$ cat src/rtl/reg_file_32x32.sv
// General-purpose 32-entry register file: two combinational read ports, one
// synchronous write port, optional write-to-read bypass, debug port, write counter.
module reg_file_32x32 #(
  parameter int DATA_W = 32,
  parameter int ADDR_W = 5,
  parameter bit BYPASS = 1'b1,
  parameter int CNT_W  = 16
) (
  input  logic              clk,
  input  logic              rst,
  input  logic              we,
  input  logic [ADDR_W-1:0] wa,
  input  logic [DATA_W-1:0] wd,
  input  logic [ADDR_W-1:0] ra1,
  output logic [DATA_W-1:0] rd1,
  input  logic [ADDR_W-1:0] ra2,
  output logic [DATA_W-1:0] rd2,
  input  logic [ADDR_W-1:0] dbg_a,
  output logic [DATA_W-1:0] dbg_d,
  output logic [CNT_W-1:0]  wr_cnt
);

  localparam int NREG = 2 ** ADDR_W;

  logic [DATA_W-1:0] regs_q [NREG];
  logic [CNT_W-1:0]  wr_cnt_q;
  logic [CNT_W-1:0]  wr_cnt_d;
  logic              wr_en;

  // Writes to $0 are swallowed here so neither the array nor the counter sees them.
  assign wr_en    = we && (wa != '0);
  assign wr_cnt_d = wr_en ? wr_cnt_q + 1'b1 : wr_cnt_q;

  always_ff @(posedge clk or posedge rst) begin
    if (rst) begin
      for (int i = 0; i < NREG; i++) begin
        regs_q[i] <= '0;
      end
      wr_cnt_q <= '0;
    end else begin
      if (wr_en) begin
        regs_q[wa] <= wd;
      end
      wr_cnt_q <= wr_cnt_d;
    end
  end

  function automatic logic [DATA_W-1:0] committed(input logic [ADDR_W-1:0] a);
    return (a == '0) ? '0 : regs_q[a];
  endfunction

  // Bypass is gated by rst so reads stay zero for the whole reset interval.
  function automatic logic [DATA_W-1:0] read_port(input logic [ADDR_W-1:0] a);
    if (BYPASS && wr_en && !rst && (a == wa)) begin
      return wd;
    end
    return committed(a);
  endfunction

  assign rd1    = read_port(ra1);
  assign rd2    = read_port(ra2);
  assign dbg_d  = committed(dbg_a);
  assign wr_cnt = wr_cnt_q;

endmodule

$ cat config.mk
export PLATFORM = asap7
export DESIGN_NAME = reg_file_32x32
export DESIGN_NICKNAME = d
export VERILOG_FILES = /design/src/rtl/reg_file_32x32.sv
export SDC_FILE = /design/constraint.sdc
export NUM_CORES = 2
export LEC_CHECK = 0
export ABC_AREA = 0
export BUFFER_PORTS_ARGS = -buffer_cell BUFx2_ASAP7_75t_R
export CAP_MARGIN = 20
export CORE_MARGIN = 1
export CORE_UTILIZATION = 63
export CORNER = WC
export CTS_CLUSTER_SIZE = 30
export DETAILED_ROUTE_END_ITERATION = 10
export GPL_ROUTABILITY_DRIVEN = 0
export PLACE_DENSITY_LB_ADDON = 0.25
export SYNTH_ARGS = -nofsm -noshare
export SYNTH_HDL_FRONTEND = slang
export SYNTH_SLANG_ARGS = --single-unit
$ cat constraint.sdc
# times in ps, capacitances in fF
create_clock -name clk -period 23510 [get_ports clk]
set_clock_uncertainty 20 [all_clocks]
set_input_delay 3526.5 -clock clk [delete_from_list [all_inputs] [get_ports clk]]
set_output_delay 3526.5 -clock clk [all_outputs]
set_load 5 [all_outputs]
==> metrics.txt <==
Routed M2 length 8800 um; Max Cap Violations 0; top cells by area, synth DFFASRHQNx1, NAND2x1, OA211x2; #FFs+latches synth between 1000 and 1500; top_reg_cell synth DFFASRHQNx1; routed vias/inst roughly 9.8; Clock Latency Late Sink between 150 and 200 ps; cell-internal power 0.0934 mW; Max transition margin 2.60%; CP peak stage delay 150 ps; Fin. Hold Viols 0; CTS Buffer Depth 3; M4 wire len around 8000 um; CP Capture Type output port; cell depth of the worst flop-to-flop path 5; Worst Tran Pin Value 312 ps; Synth top cells by count NAND2x1, OA211x2, OA21x2, DFFASRHQNx1, BUFx2; Overall Global Routing Usage between 20% and 30%; switching power between 0.04 and 0.05 mW; Initial DRC Count 3235; Avg Synthesized Cell Area ~0.13 sq um; Num CTS Buffers 60; fraction of registers with async set or reset after synthesis 100%; Die X around 44 um; final slew viol count 0; Antenna Nets Post-Route 0; maximum clock rate roughly 120 MHz; Crit path depth 13; Clk pwr share 21.5%; switching part of the total around a third; final core occ 65.3%; Cells after Synth about 8800; most numerous cell in the Yosys netlist NAND2x1; detailed placement HPWL 21100 um; share of layout cells above drive strength 1 about a third; Vias roughly 95000; placed cell count 9559; Synth top area share 34.6%; CP max stage cell BUFx5; crit-path most repeated cell BUFx5; post-layout min period 8294 ps; Tcrit/Tclk final 35.3%; Seq pwr share between 30% and 40%; cell chain of the critical path BUFx8 -> BUFx5 -> BUFx5 -> BUFx5 -> BUFx5 -> BUFx3 -> NAND2x1 -> OA211x2 -> OR3x1 -> AND3x1 -> OR3x1 -> OA21x2 -> BUFx2; Port Buffers 166; WHS Path Cells 2; Reg clk slew, reported paths approximately 25 ps; Total Wirelength around 36000 um; H-tree depth 2; CP max FO 83; CTS Hold Buffers Added 0; post-synth top area cell DFFASRHQNx1; Tot Pwr about 0.15 mW; Layout area overhead 2.77%; worst path arrival time 4748 ps; crit-path leading delay family buffers and inverters; CP Launch Type input pin; post-CTS setup buffers 0; Layout Cells excl Fill 9673; Post-Route Setup TNS 0 ps; WP buf/inv 7; GRT overflow 0; number of global-route vias before repair 79400; worst hold path type register to register; synthesized area 0.00111 sq mm; CTS tree built; NumNets Final 9294; DRT Pass-1 Iters 7; Die Ht between 40 and 50 um; Yosys warning count 1; DR WL/cell 3.77 um; clock root cell BUFx8; largest net degree at the start of global routing 104; Synth cell types 28; die area 0.00193 sq mm; Core Box Area roughly 0.0017 sq mm; clock tree sinks around 1000; Boundary Pins 167; Antenna diodes 0; unrepaired setup endpoints after global routing false; Comb pwr share 39.2%; post-synthesis sequential area ratio roughly a third; maximum vdd drop just under 80 uV; row count ~150; post-CTS sizing 0; Residual DRC 0; # setup viols final 0; critical path required time 19964 ps; status finished, final reports clean; leakage power 10400 nW; wire length on M3 17500 um; Pwr Density 134 mW/mm^2; Initial Util between 60% and 70%; first-pass GRT wire length ~51000 um; kind of critical path input pin to output port
-- state kept, by name, summed over array words and instances (netlist names) --
signal,cells
wr_cnt,16
regs_q,992
-- metal layers --
layer  global-route usage [%]  share of wire, %  up-vias
M7                      0.142             0.066        -
M6                      0.501              0.46       19
M5                       6.67               5.3      129
M4                       8.87                22     1586
M3                       44.4                48    12000
M2                       45.7                24    50800
M1                          -                 -    30600
-- cell type report --
| class | instances | area (sq um) |
|---|---|---|
| tap | 386 | 11.3 |
| fill | 9301 | 604 |
| clock inverter | 19 | 2.16 |
| sequential | 1008 | 382 |
| multi-input combinational | 6199 | 613 |
| timing repair buffer | 381 | 34.2 |
| tie | 1008 | 44.1 |
| clock buffer | 91 | 23.9 |
| inverter | 581 | 26.0 |
-- cells in the final DEF, fill, tap and decap left out, types with 137 or more instances in the layout --
| cell | synthesis | layout |
|---|---|---|
| NAND2x1 | 1979 | 1979 |
| OA211x2 | 1312 | 1312 |
| OA21x2 | 1248 | 1248 |
| DFFASRHQNx1 | 1008 | 1008 |
| TIEHIx1 | 1 | 1008 |
| AO21x1 | 576 | 576 |
| INVx1 | 576 | 566 |
| OR3x1 | 401 | 401 |
| BUFx2 | 812 | 238 |
| AO32x1 | 160 | 160 |
| AND2x2 | 137 | 137 |
-- per-stage QoR --
step                hold WS [ps]  worst slack [ps]  area [sq um]
finish                      82.3             15216          1140
global route                84.9             15216          1140
CTS                         81.5             15276          1140
detailed placement          81.4             15278          1110
global placement            80.4             15286          1110
floorplan                   80.4             10516          1150
-- worst register-to-register path: cells and delay by family (launching register included) --
family | cells | stage delay [ps]
XOR/XNOR | 1 | 22
flip-flops | 1 | 114
AND/OR/NAND/NOR | 4 | 308
-- power groups by stage --
stage / clock network, mW / registers (mW) / logic, mW
final: 0.0327 / 0.0598 / 0.0597
after global routing: 0.0337 / 0.0603 / 0.0613
after CTS: 0.0324 / 0.0597 / 0.0585
after detailed placement: 0 / 0.0603 / 0.0583
after global placement: 0 / 0.0602 / 0.0576
after floorplan: 0 / 0.0625 / 0.0541
-- worst paths after layout --
kind | startpoint | end | slack [ps]
worst max-delay path | dbg_a[0] | dbg_d[10] | 15216
worst max register to register | wr_cnt[1] | wr_cnt[11] | 23009
min in group asynchronous | rst | regs_q[454] | 3371
max in group asynchronous | rst | regs_q[785] | 19305
worst min-delay path | wr_cnt[15] | wr_cnt[15] | 82
worst min register to register | wr_cnt[15] | wr_cnt[15] | 82
-- kinds of logic (layout without fill, tap and decap cells) --
family | Yosys count | count (layout) | synth area share (%)
and+or+nand+nor | 2747 | 2747 | 21.9
other | 1 | 1008 | 0.00396
AOI/OAI and AO/OA | 3430 | 3430 | 33.2
xor gates and xnor gates | 22 | 22 | 0.324
DFF | 1008 | 1008 | 34.6
buffers and inverters | 1603 | 1072 | 10.0
No activity file was read; power rests on OpenSTA's default activity.
